<file path="config.mk">
export PLATFORM = asap7
export DESIGN_NAME = fm_stream_source
export DESIGN_NICKNAME = d
export VERILOG_FILES = /design/src/rtl/fm_stream_source.sv
export SDC_FILE = /design/constraint.sdc
export NUM_CORES = 1
export LEC_CHECK = 0
export BUFFER_PORTS_ARGS = -buffer_cell BUFx2_ASAP7_75t_R
export CORE_MARGIN = 1
export CORE_UTILIZATION = 55
export CORNER = TC
export DETAILED_ROUTE_END_ITERATION = 10
export GPL_ROUTABILITY_DRIVEN = 0
export GPL_TIMING_DRIVEN = 0
export PLACE_DENSITY = 0.86
export SETUP_SLACK_MARGIN = 2.0
export SLEW_MARGIN = 25
export SYNTH_ARGS = -nofsm -noshare
export SYNTH_HDL_FRONTEND = slang
export SYNTH_SLANG_ARGS = --single-unit
</file>
<file path="constraint.sdc">
# times in ps, capacitances in fF
create_clock -name i_clk -period 380 [get_ports i_clk]
set_clock_uncertainty 10 [all_clocks]
set_input_delay 38 -clock i_clk [delete_from_list [all_inputs] [get_ports i_clk]]
set_output_delay 38 -clock i_clk [all_outputs]
set_load 2 [all_outputs]
</file>
<file path="src/rtl/fm_stream_source.sv">
// Feature-map source and result sink for the PE -> relu chain. It streams a stored
// feature map into PE and captures relu results until a full output map has arrived.
module fm_stream_source #(
   parameter int KERNEL_SIZE = 3,
   parameter int FM_SIZE     = 5,
   parameter int PADDING     = 0,
   parameter int STRIDE      = 1,
   localparam int OUT_SIZE   = (FM_SIZE - KERNEL_SIZE + 2*PADDING)/STRIDE + 1,
   localparam int FM_N       = FM_SIZE**2,
   localparam int OUT_N      = OUT_SIZE**2,
   // Address widths floor at 1 bit so a single-entry buffer still has a legal port.
   localparam int FAW        = (FM_N > 1) ? $clog2(FM_N) : 1,
   localparam int RAW        = (OUT_N > 1) ? $clog2(OUT_N) : 1,
   localparam int CW         = $clog2(OUT_N) + 1
) (
   input  logic           i_clk,
   input  logic           i_rst,
   input  logic           i_wr_en,
   input  logic [FAW-1:0] i_wr_addr,
   input  logic [29:0]    i_wr_data,
   input  logic           i_start,
   output logic           o_en,
   output logic [29:0]    o_DataFM,
   input  logic           i_res_en,
   input  logic [47:0]    i_res_data,
   input  logic [RAW-1:0] i_rd_addr,
   output logic [47:0]    o_rd_data,
   output logic [CW-1:0]  o_res_cnt,
   output logic           o_busy,
   output logic           o_done
);

   // The stop decision is registered, so when PE emits results while pixels are
   // still flowing it is taken one result early.
   localparam int STOP_CNT = (FM_SIZE == KERNEL_SIZE) ? OUT_N : OUT_N - 1;

   localparam logic [FAW-1:0] LAST_IDX = FAW'(FM_N - 1);
   localparam logic [CW-1:0]  STOP_C   = CW'(STOP_CNT);
   localparam logic [CW-1:0]  FULL_C   = CW'(OUT_N);
   localparam logic [FAW:0]   FM_N_C   = (FAW+1)'(FM_N);
   localparam logic [RAW:0]   OUT_N_C  = (RAW+1)'(OUT_N);

   typedef enum logic [2:0] {
      S_IDLE,
      S_STREAM,
      S_FLUSH,
      S_DRAIN,
      S_DONE
   } state_t;

   state_t          r_state;
   logic [FAW-1:0]  r_idx;
   logic [CW-1:0]   r_res_cnt;
   logic            r_en;
   logic [29:0]     r_data;
   logic            r_busy;
   logic            r_done;
   logic [47:0]     r_rd_data;

   logic [29:0]     r_fm  [FM_N];
   logic [47:0]     r_res [OUT_N];

   logic            w_active;
   logic            w_capture;
   logic            w_fm_wr;
   logic [RAW-1:0]  w_res_waddr;

   assign w_active    = (r_state == S_STREAM) || (r_state == S_FLUSH) || (r_state == S_DRAIN);
   assign w_capture   = w_active && i_res_en && (r_res_cnt < FULL_C);
   assign w_fm_wr     = (r_state == S_IDLE) && i_wr_en && ({1'b0, i_wr_addr} < FM_N_C);
   assign w_res_waddr = r_res_cnt[RAW-1:0];

   always_ff @(posedge i_clk) begin
      if (i_rst) begin
         r_state   <= S_IDLE;
         r_idx     <= '0;
         r_res_cnt <= '0;
         r_en      <= 1'b0;
         r_data    <= '0;
         r_busy    <= 1'b0;
         r_done    <= 1'b0;
      end else begin
         r_done <= 1'b0;
         if (w_capture) r_res_cnt <= r_res_cnt + 1'b1;
         case (r_state)
            S_IDLE: begin
               r_en   <= 1'b0;
               r_data <= '0;
               if (i_start) begin
                  r_res_cnt <= '0;
                  r_idx     <= '0;
                  r_busy    <= 1'b1;
                  r_state   <= S_STREAM;
               end
            end
            S_STREAM, S_FLUSH: begin
               if (r_res_cnt >= STOP_C) begin
                  r_en    <= 1'b0;
                  r_data  <= '0;
                  r_state <= S_DRAIN;
               end else begin
                  r_en <= 1'b1;
                  if (r_state == S_STREAM) begin
                     r_data <= r_fm[r_idx];
                     r_idx  <= r_idx + 1'b1;
                     if (r_idx == LAST_IDX) r_state <= S_FLUSH;
                  end else begin
                     r_data <= '0;
                  end
               end
            end
            S_DRAIN: begin
               r_en   <= 1'b0;
               r_data <= '0;
               if (r_res_cnt == FULL_C) begin
                  r_done  <= 1'b1;
                  r_state <= S_DONE;
               end
            end
            S_DONE: begin
               r_busy  <= 1'b0;
               r_state <= S_IDLE;
            end
            default: begin
               r_en    <= 1'b0;
               r_busy  <= 1'b0;
               r_state <= S_IDLE;
            end
         endcase
      end
   end

   // Buffers are never cleared so a reset leaves loaded pixels and results readable.
   always_ff @(posedge i_clk) begin
      if (!i_rst && w_fm_wr)   r_fm[i_wr_addr]    <= i_wr_data;
      if (!i_rst && w_capture) r_res[w_res_waddr] <= i_res_data;
   end

   always_ff @(posedge i_clk) begin
      if (i_rst)                              r_rd_data <= '0;
      else if ({1'b0, i_rd_addr} < OUT_N_C)   r_rd_data <= r_res[i_rd_addr];
      else                                    r_rd_data <= '0;
   end

   assign o_en      = r_en;
   assign o_DataFM  = r_data;
   assign o_rd_data = r_rd_data;
   assign o_res_cnt = r_res_cnt;
   assign o_busy    = r_busy;
   assign o_done    = r_done;

endmodule

</file>
==> results.cfg, run 1 <==
[clocking]
clkTransAtPathRegs_ps = 19
cts_max_path_buffers = 3
cts_sinks = 1281
htree_levels = 3
root_buffer = BUFx8
numCtsBuffers = 67
postCtsSetupRepairBufs = 0
cts_tree = built
clock_latency_ps = 113

[sta]
finalCritPeriodShare = 0.994
worst_pin_slew_ps = 83.9
max-slew-margin-rel = 0.738
whs_ps = 1.65
final.setup.tns_ps = 0
setup_violations = 0
slew_viol_final = 0
post-route-min-period_ps = 378
rsz0062_at_grt = true
timing.fmax_mhz = 2650
hold_violations = 0

[min_path]
min_path_type = in -> reg

[finish]
final_util = 0.600
fillCellCount = 7021
fin_nets = 6986
area_delta_synth_final_pct = 8.83
antenna_cells = 0
drive_gt1_frac = 0.322

[place]
io_buffers = 126
dp_hpwl_um = 16300

[setup_path]
crit_required_ps = 470
cp-start-kind = flop
path_max_fanout = 10
cp.arrival_ps = 467
setup.worst_path.end_class = flop
crit_type = reg -> reg

[synth]
synth_cells = 6388
ys_types = 36
ys_warn_count = 1
synth_top_area_frac = 0.447
synth.area.top_cells = DFFHQNx1 45%, AO21x1 12%, NOR2x1 12%
synth_area_leader_cell = DFFHQNx1
synth_seq_cells = 1281
syn_avg_cell_area_um2 = 0.131
yosysSeqAreaShare = 0.447
ys.flop_type = DFFHQNx1
synth_nets = 6480
async_reset_ff_frac = 0
syn_area_um2 = 835

[detailed_routing]
remaining_drc_errors = 0
drt_iter0_drc = 1531
route.m3.wl_um = 11600
vias = 61400
m2_length_um = 6690
post_drt_wl_per_cell_um = 3.14
postRouteAntennaNets = 0
drt-total-wl_um = 22900
dr.pass1.iters = 4
dr_wl_m4_um = 3670
via_per_inst = 8.40

[global_route]
gr-total-overflow = 0
grt_use_total = 0.159
grt_pass1_wl_um = 32500
first_global_vias = 54100
grt_start_max_net_pins = 27

[pwr]
p_sw_frac = 0.297
clockPowerShare = 0.212
p_per_area_nw_per_um2 = 15500
seqPwrFrac = 0.470
p_comb_frac = 0.318
internal-power_w = 0.00992
peakVddDrop_v = 0.00555
power_switching_w = 0.00419
leakagePower_nw = 848

[die]
initial_core_util = 0.552
core_area_um2 = 1510
die_h_um = 41.0
ioPinCount = 178
rows = 144
design.die.area_um2 = 1680
die-width_um = 41.0

[status]
status = complete, no violations

[job]
cap_violations = 0
## synthesized netlist by cell type, types with 31 or more instances
cell type     n
OA211x2     292
AO22x1       31
BUFx6f       34
AND3x1       73
NOR2x1     1122
OA21x2      169
NAND2x1     331
BUFx3        82
OR2x2        57
INVx1       342
AOI211x1     77
AO21x1     1173
OR3x1       163
DFFHQNx1   1281
AND2x2      296
BUFx2       462
AO21x2      200
## registers in the layout, indices dropped and copies added, names as in the netlist, named ones only
register	cells
o_DataFM	30
o_busy	1
o_done	1
o_en	1
o_rd_data	48
o_res_cnt	5
r_fm	750
r_idx	5
r_res	432
r_state	3
## routing by layer
layer  share of wire  global-route usage  vias to the layer above
M7            0.0017             0.00225                        -
M2              0.29               0.327                    32900
M4              0.16              0.0561                      686
M1                 -                   -                    22300
M3              0.50               0.346                     5557
M6            0.0018             0.00141                       17
M5             0.041              0.0419                       54
## power groups by stage
stage          sequential (W)  clock, W  combinational [W]
2_1_floorplan         0.00668         0            0.00366
3_3_place_gp          0.00675         0            0.00423
3_5_place_dp          0.00676         0            0.00428
4_1_cts               0.00662   0.00297            0.00441
5_1_grt               0.00667   0.00308            0.00461
6_report              0.00662   0.00299            0.00449
## worst paths after layout
kind | from | cells past startpoint | end | slack [ps]
worst min-delay path | i_wr_data[4] | 4 | r_fm[0][4]$_DFFE_PP_ | 2
worst max-delay path | flop | 8 | o_DataFM[16]$_SDFFE_PP0P_ | 2
worst max register to register | flop | 8 | o_DataFM[16]$_SDFFE_PP0P_ | 2
worst min register to register | o_DataFM[27]$_SDFFE_PP0P_ | 2 | o_DataFM[27]$_SDFFE_PP0P_ | 54
## area by class of cell
| class | count | area (um2) | area share |
|---|---|---|---|
| multi-input cells | 4144 | 393 | 0.433 |
| flip-flops and latches | 1281 | 374 | 0.411 |
| plain buffers | 620 | 53.8 | 0.0592 |
| repair buffers | 437 | 31.9 | 0.0351 |
| clock buffers | 102 | 27.2 | 0.0299 |
| inverters | 343 | 15.0 | 0.0165 |
| well taps | 361 | 10.5 | 0.0116 |
| clock inverters | 21 | 3.60 | 0.00396 |
## worst max-delay path: stages, from the launching register on
cell,delay [ps]
DFFHQNx1,73
BUFx2,46
BUFx2,50
NAND2x1,14
OA211x2,37
AO21x1,25
OA211x2,36
OR3x1,36
AO32x1,33
## kinds of logic after synthesis
logic type | share of synthesized area
AO/OA/AOI/OAI | 0.253
XOR/XNOR | 0.000768
AND/OR/NAND/NOR | 0.217
flip-flops | 0.447
buffers and inverters | 0.0819
## stage by stage
| step | std cells | area [um2] | total power (W) | worst slack (ps) |
|---|---|---|---|---|
| floorplan | 6388 | 835 | 0.0103 | 61.0 |
| global placement | 6875 | 855 | 0.0110 | 4.93 |
| detailed placement | 6875 | 855 | 0.0110 | 1.60 |
| CTS | 7300 | 908 | 0.0140 | 2.40 |
| global route | 7309 | 909 | 0.0144 | 1.81 |
| finish | 7309 | 909 | 0.0141 | 2.41 |
## layout by cell type, fill, tap and decap left out, drive strengths merged
cell type and n:
AO222 30, XNOR2 3, OR5 1, AND2 296, AO221 30, OR2 57, NOR2 1122, DFFHQN 1281
AND5 3, OR4 2, AO21 1373, INV 358, NOR3 2, AOI211 77, XOR2 1, AND4 6
CKINVDC 6, AOI21 6, AO22 31, OA211 292, OAI21 13, OR3 163, AND3 75, OAI22 30
NAND2 332, OA21 169, AO32 30, BUF 1159
## timing repair
item	CTS	global route
gates resized for setup	3	25
endpoints found under the hold margin	1035	23
pin swaps	0	0
hold buffers	302	9
setup endpoints to repair	9	78
Power figures use the tool's default switching activity.
==> inputs of run 2 (changes only) <==
Settings changed: GPL_TIMING_DRIVEN 0 to not set, REMOVE_ABC_BUFFERS set to 1.
==> run 2 against run 1 <==
Effect of this change:
- final cell count decreased by 5.0%
- critical path depth unchanged
- fmax decreased by 0.45%
- worst setup slack got worse by 1.7 ps
- critical endpoint is now r_res[0][44]$_DFFE_PP_
- largest cell class unchanged
- largest power group unchanged
==> results.cfg, run 2 (same netlist as run 1, synthesis figures left out) <==
[global_route]
grt_start_max_net_pins = 80
first_global_vias = 50700
grt_use_total = 0.126
grt_pass1_wl_um = 27300
gr-total-overflow = 0

[clocking]
cts_tree = built
cts_max_path_buffers = 3
root_buffer = BUFx8
cts_sinks = 1281
htree_levels = 3
clkTransAtPathRegs_ps = 18
numCtsBuffers = 68
clock_latency_ps = 111

[place]
dpl.cell_count = 6500
io_buffers = 177
dp_hpwl_um = 10700

[sta]
post-route-min-period_ps = 379
finalCritPeriodShare = 0.998
whs_ps = 8.19
final.setup.tns_ps = 0
worst_pin_slew_ps = 175
hold_violations = 0
setup_violations = 0
rsz0062_at_grt = true
slew_viol_final = 0
max-slew-margin-rel = 0.452
timing.fmax_mhz = 2640

[finish]
largest_reg_flops = 750
final_common_cell = DFFHQNx1
area_delta_synth_final_pct = 5.80
drive_gt1_frac = 0.285
fin_nets = 6620
final_cell_mix = 1278 x DFFHQNx1, 1173 x AO21x1, 1122 x NOR2x1
fin_cells = 6944
antenna_cells = 0
regMostFlops = r_fm

[detailed_routing]
postRouteAntennaNets = 0
post_drt_wl_per_cell_um = 2.60
drt-total-wl_um = 18000
via_per_inst = 8.08
vias = 56100
drt_iter0_drc = 1529
remaining_drc_errors = 0
dr.pass1.iters = 4

[die]
ioPinCount = 178
design.die.area_um2 = 1680
core_area_um2 = 1510
initial_core_util = 0.552
die_h_um = 41.0
rows = 144
die-width_um = 41.0

[min_path]
holdPathStages = 4
min_path_type = in -> reg

[setup_path]
setup.worst_path.end_class = flop
rr_worst_depth = 8
crit_required_ps = 470
cp.arrival_ps = 469
cp-start-kind = flop
r2r_slack_ps = 0.7
crit_type = reg -> reg
path_max_fanout = 44

[pwr]
leakagePower_nw = 812
peakVddDrop_v = 0.00648
p_per_area_nw_per_um2 = 15600
finalPower_w = 0.0138

[job]
cap_violations = 0

[status]
status = complete, no violations
## run 2: worst max-delay path, stage by stage (launching register included)
cell      delay [ps]
DFFHQNx1          61
NAND2x1           22
AND4x2            47
AND4x1            44
AND3x1            47
BUFx24            37
NOR2x1            23
AO21x1            25
BUFx2             19
## run 2: per-stage QoR
stage	setup WS [ps]	util	area (um2)
2_1_floorplan	-2421	-	782
3_3_place_gp	27.3	0.547	829
3_5_place_dp	27.2	0.547	829
4_1_cts	13.6	0.584	883
5_1_grt	-0.345	0.584	883
6_report	0.722	0.584	883
## run 2: metal layers
metal,routed length [um],GRT usage,part of all wire
M3,9190,0.275,0.51
M4,2350,0.0251,0.13
M7,0,0,0
M6,0,0,0
M2,6090,0.289,0.34
M5,395,0.0191,0.022
## run 2: worst paths after layout
check | startpoint | end
setup / recovery | r_state[0]$_SDFFE_PP0P_ | r_res[0][44]$_DFFE_PP_
setup reg to reg | r_state[0]$_SDFFE_PP0P_ | r_res[0][44]$_DFFE_PP_
hold / removal | i_wr_data[14] | r_fm[8][14]$_DFFE_PP_
hold reg to reg | r_fm[20][11]$_DFFE_PP_ | r_fm[20][11]$_DFFE_PP_
## run 2: cell type report
class | count | area, um2
Clock buffer | 107 | 28.0
Clock inverter | 18 | 3.32
Fill cell | 6851 | 630
Inverter | 343 | 15.2
Multi-Input combinational cell | 4144 | 393
Sequential cell | 1281 | 374
Tap cell | 361 | 10.5
Timing Repair Buffer | 690 | 59.7
## run 2: where the power goes
part           switching, W  internal, W  total [W]
clock network       0.00144      0.00158    0.00302
logic               0.00172      0.00243    0.00415
registers          0.000724      0.00590    0.00662
## run 2: what timing repair did
| action | CTS | global route |
|---|---|---|
| hold buffers | 319 | 0 |
| hold endpoints to repair | 1200 | 0 |
| endpoints found under the setup margin | 0 | 4 |
| setup buffers | 0 | 0 |
| gates resized for setup | 0 | 1 |
==> inputs of run 3 (changes only) <==
Settings changed: CORE_UTILIZATION 55 to 62, PLACE_DENSITY 0.86 to 0.94.
==> run 3 against run 2 <==
Effect of this change:
- the run now ends with negative setup slack unresolved
- die area shrank 11%
- sequential share of layout area grew 0.22 points
- final cell count is 0.81% lower
- combinational power barely moved
- highest routed layer unchanged
==> results.cfg, run 3 (same netlist as run 1, synthesis figures left out) <==
[detailed_routing]
postRouteAntennaNets = 0
post_drt_wl_per_cell_um = 2.71
dr.pass1.iters = 6
remaining_drc_errors = 0
vias = 57500
drt_iter0_drc = 1721
drt-total-wl_um = 18700
via_per_inst = 8.34

[clocking]
clock_latency_ps = 111
htree_levels = 3
cts_sinks = 1281
clkTransAtPathRegs_ps = 18
cts_tree = built
root_buffer = BUFx8
numCtsBuffers = 67
cts_max_path_buffers = 3

[sta]
whs_ps = 6.70
hold_violations = 0
worst_pin_slew_ps = 154
setup_violations = 2
post-route-min-period_ps = 392
timing.fmax_mhz = 2550
max-slew-margin-rel = 0.518
slew_viol_final = 0
rsz0062_at_grt = true
finalCritPeriodShare = 1.03
setup_ws_ps = -11.6

[pwr]
leakagePower_nw = 806
finalPower_w = 0.0137
peakVddDrop_v = 0.00654
p_per_area_nw_per_um2 = 15500

[global_route]
grt_start_max_net_pins = 97
first_global_vias = 52800
grt_pass1_wl_um = 28300
grt_use_total = 0.146
gr-total-overflow = 0

[setup_path]
crit_type = reg -> reg
r2r_slack_ps = -12
crit_required_ps = 468
cpPeakStageDelay_ps = 62
critPathSlowestCell = DFFHQNx1
regToRegStartpoint = r_state[0]$_SDFFE_PP0P_
setup.worst_path.end_class = flop
cp-start-kind = flop
path_max_fanout = 82
rr_worst_depth = 8
cp.arrival_ps = 480
regToRegEndpoint = r_res[0][23]$_DFFE_PP_
path_cells = NAND2x1 > AND4x2 > AND4x2 > AND3x2 > BUFx24 > NOR2x2 > AO21x1 > BUFx2
crit_path_frequent_cell = AND4x2

[die]
ioPinCount = 178
die-width_um = 38.7
die_h_um = 38.7
design.die.area_um2 = 1500
initial_core_util = 0.625
core_area_um2 = 1340
rows = 135

[status]
status = finished with violations
violations = negative setup slack

[min_path]
hold_end = r_fm[6][15]$_DFFE_PP_
hold_start = i_wr_data[15]
holdPathStages = 5
min_path_type = in -> reg

[job]
cap_violations = 0

[finish]
area_delta_synth_final_pct = 5.25
antenna_cells = 0
regMostFlops = r_fm
final_common_cell = DFFHQNx1
largest_reg_flops = 750
fillCellCount = 5309
drive_gt1_frac = 0.282
fin_nets = 6592
final_cell_mix = 1278 x DFFHQNx1, 1173 x AO21x1, 1120 x NOR2x1

[place]
dp_hpwl_um = 10600
io_buffers = 177
run 3: report_power, final:
group          internal (W)  total (W)  leakage [nW]  switching, W
combinational       0.00242    0.00417           482       0.00175
clock               0.00143    0.00285          41.9       0.00141
sequential          0.00590    0.00664           282      0.000744
total               0.00975     0.0137           806       0.00391
run 3: final cells by class:
type                            instances  area, um2  share of cell area
Clock inverter                         13       2.68             0.00305
Clock buffer                          106       25.9              0.0294
Timing Repair Buffer                  663       58.3              0.0663
Sequential cell                      1281        374               0.425
Tap cell                              338       9.86              0.0112
Multi-Input combinational cell       4144        393               0.448
Inverter                              343       15.2              0.0173
run 3: how the worst max path moves through the flow:
stage,from,cells past startpoint,slack (ps),end
6_report,r_state[0]$_SDFFE_PP0P_,8,-12,r_res[0][23]$_DFFE_PP_
4_1_cts,r_state[0]$_SDFFE_PP0P_,8,11,r_res[0][23]$_DFFE_PP_
3_5_place_dp,r_state[2]$_SDFFE_PP0P_,7,34,r_fm[24][19]$_DFFE_PP_
2_1_floorplan,flop,6,-2421,o_DataFM[14]$_SDFFE_PP0P_
3_3_place_gp,r_state[2]$_SDFFE_PP0P_,7,38,r_fm[24][19]$_DFFE_PP_
5_1_grt,r_state[0]$_SDFFE_PP0P_,8,-0.5,r_res[0][23]$_DFFE_PP_
run 3: critical path, delay by kind of cell (launching register included):
family	cells	cell delay, ps
AOI/OAI and AO/OA	1	28
DFF	1	62
buffers and inverters	2	53
and+or+nand+nor	5	178
run 3: repair_timing:
item,in CTS,in global routing
setup buffers,0,2
gates resized for setup,0,7
endpoints found under the hold margin,1206,2
hold buffers,310,1
endpoints found under the setup margin,0,5
run 3: metrics by stage:
stage	util	TNS (ps)	instances	worst slack, ps	instance area [um2]
2_1_floorplan	-	-248243	5768	-2421	782
3_3_place_gp	0.619	0	6456	37.9	827
3_5_place_dp	0.619	0	6456	34.1	827
4_1_cts	0.657	0	6885	11.4	878
5_1_grt	0.658	-0.589	6888	-0.507	879
6_report	0.658	-12.6	6888	-11.6	879
run 3: routing by layer:
layer	up-vias	track usage	wire length (um)	part of all wire
M1	21500	-	-	-
M2	30600	0.328	5660	0.30
M3	4911	0.317	9460	0.51
M4	451	0.0338	3030	0.16
M5	0	0.0264	531	0.028
M6	0	0	0	0
M7	-	0	0	0
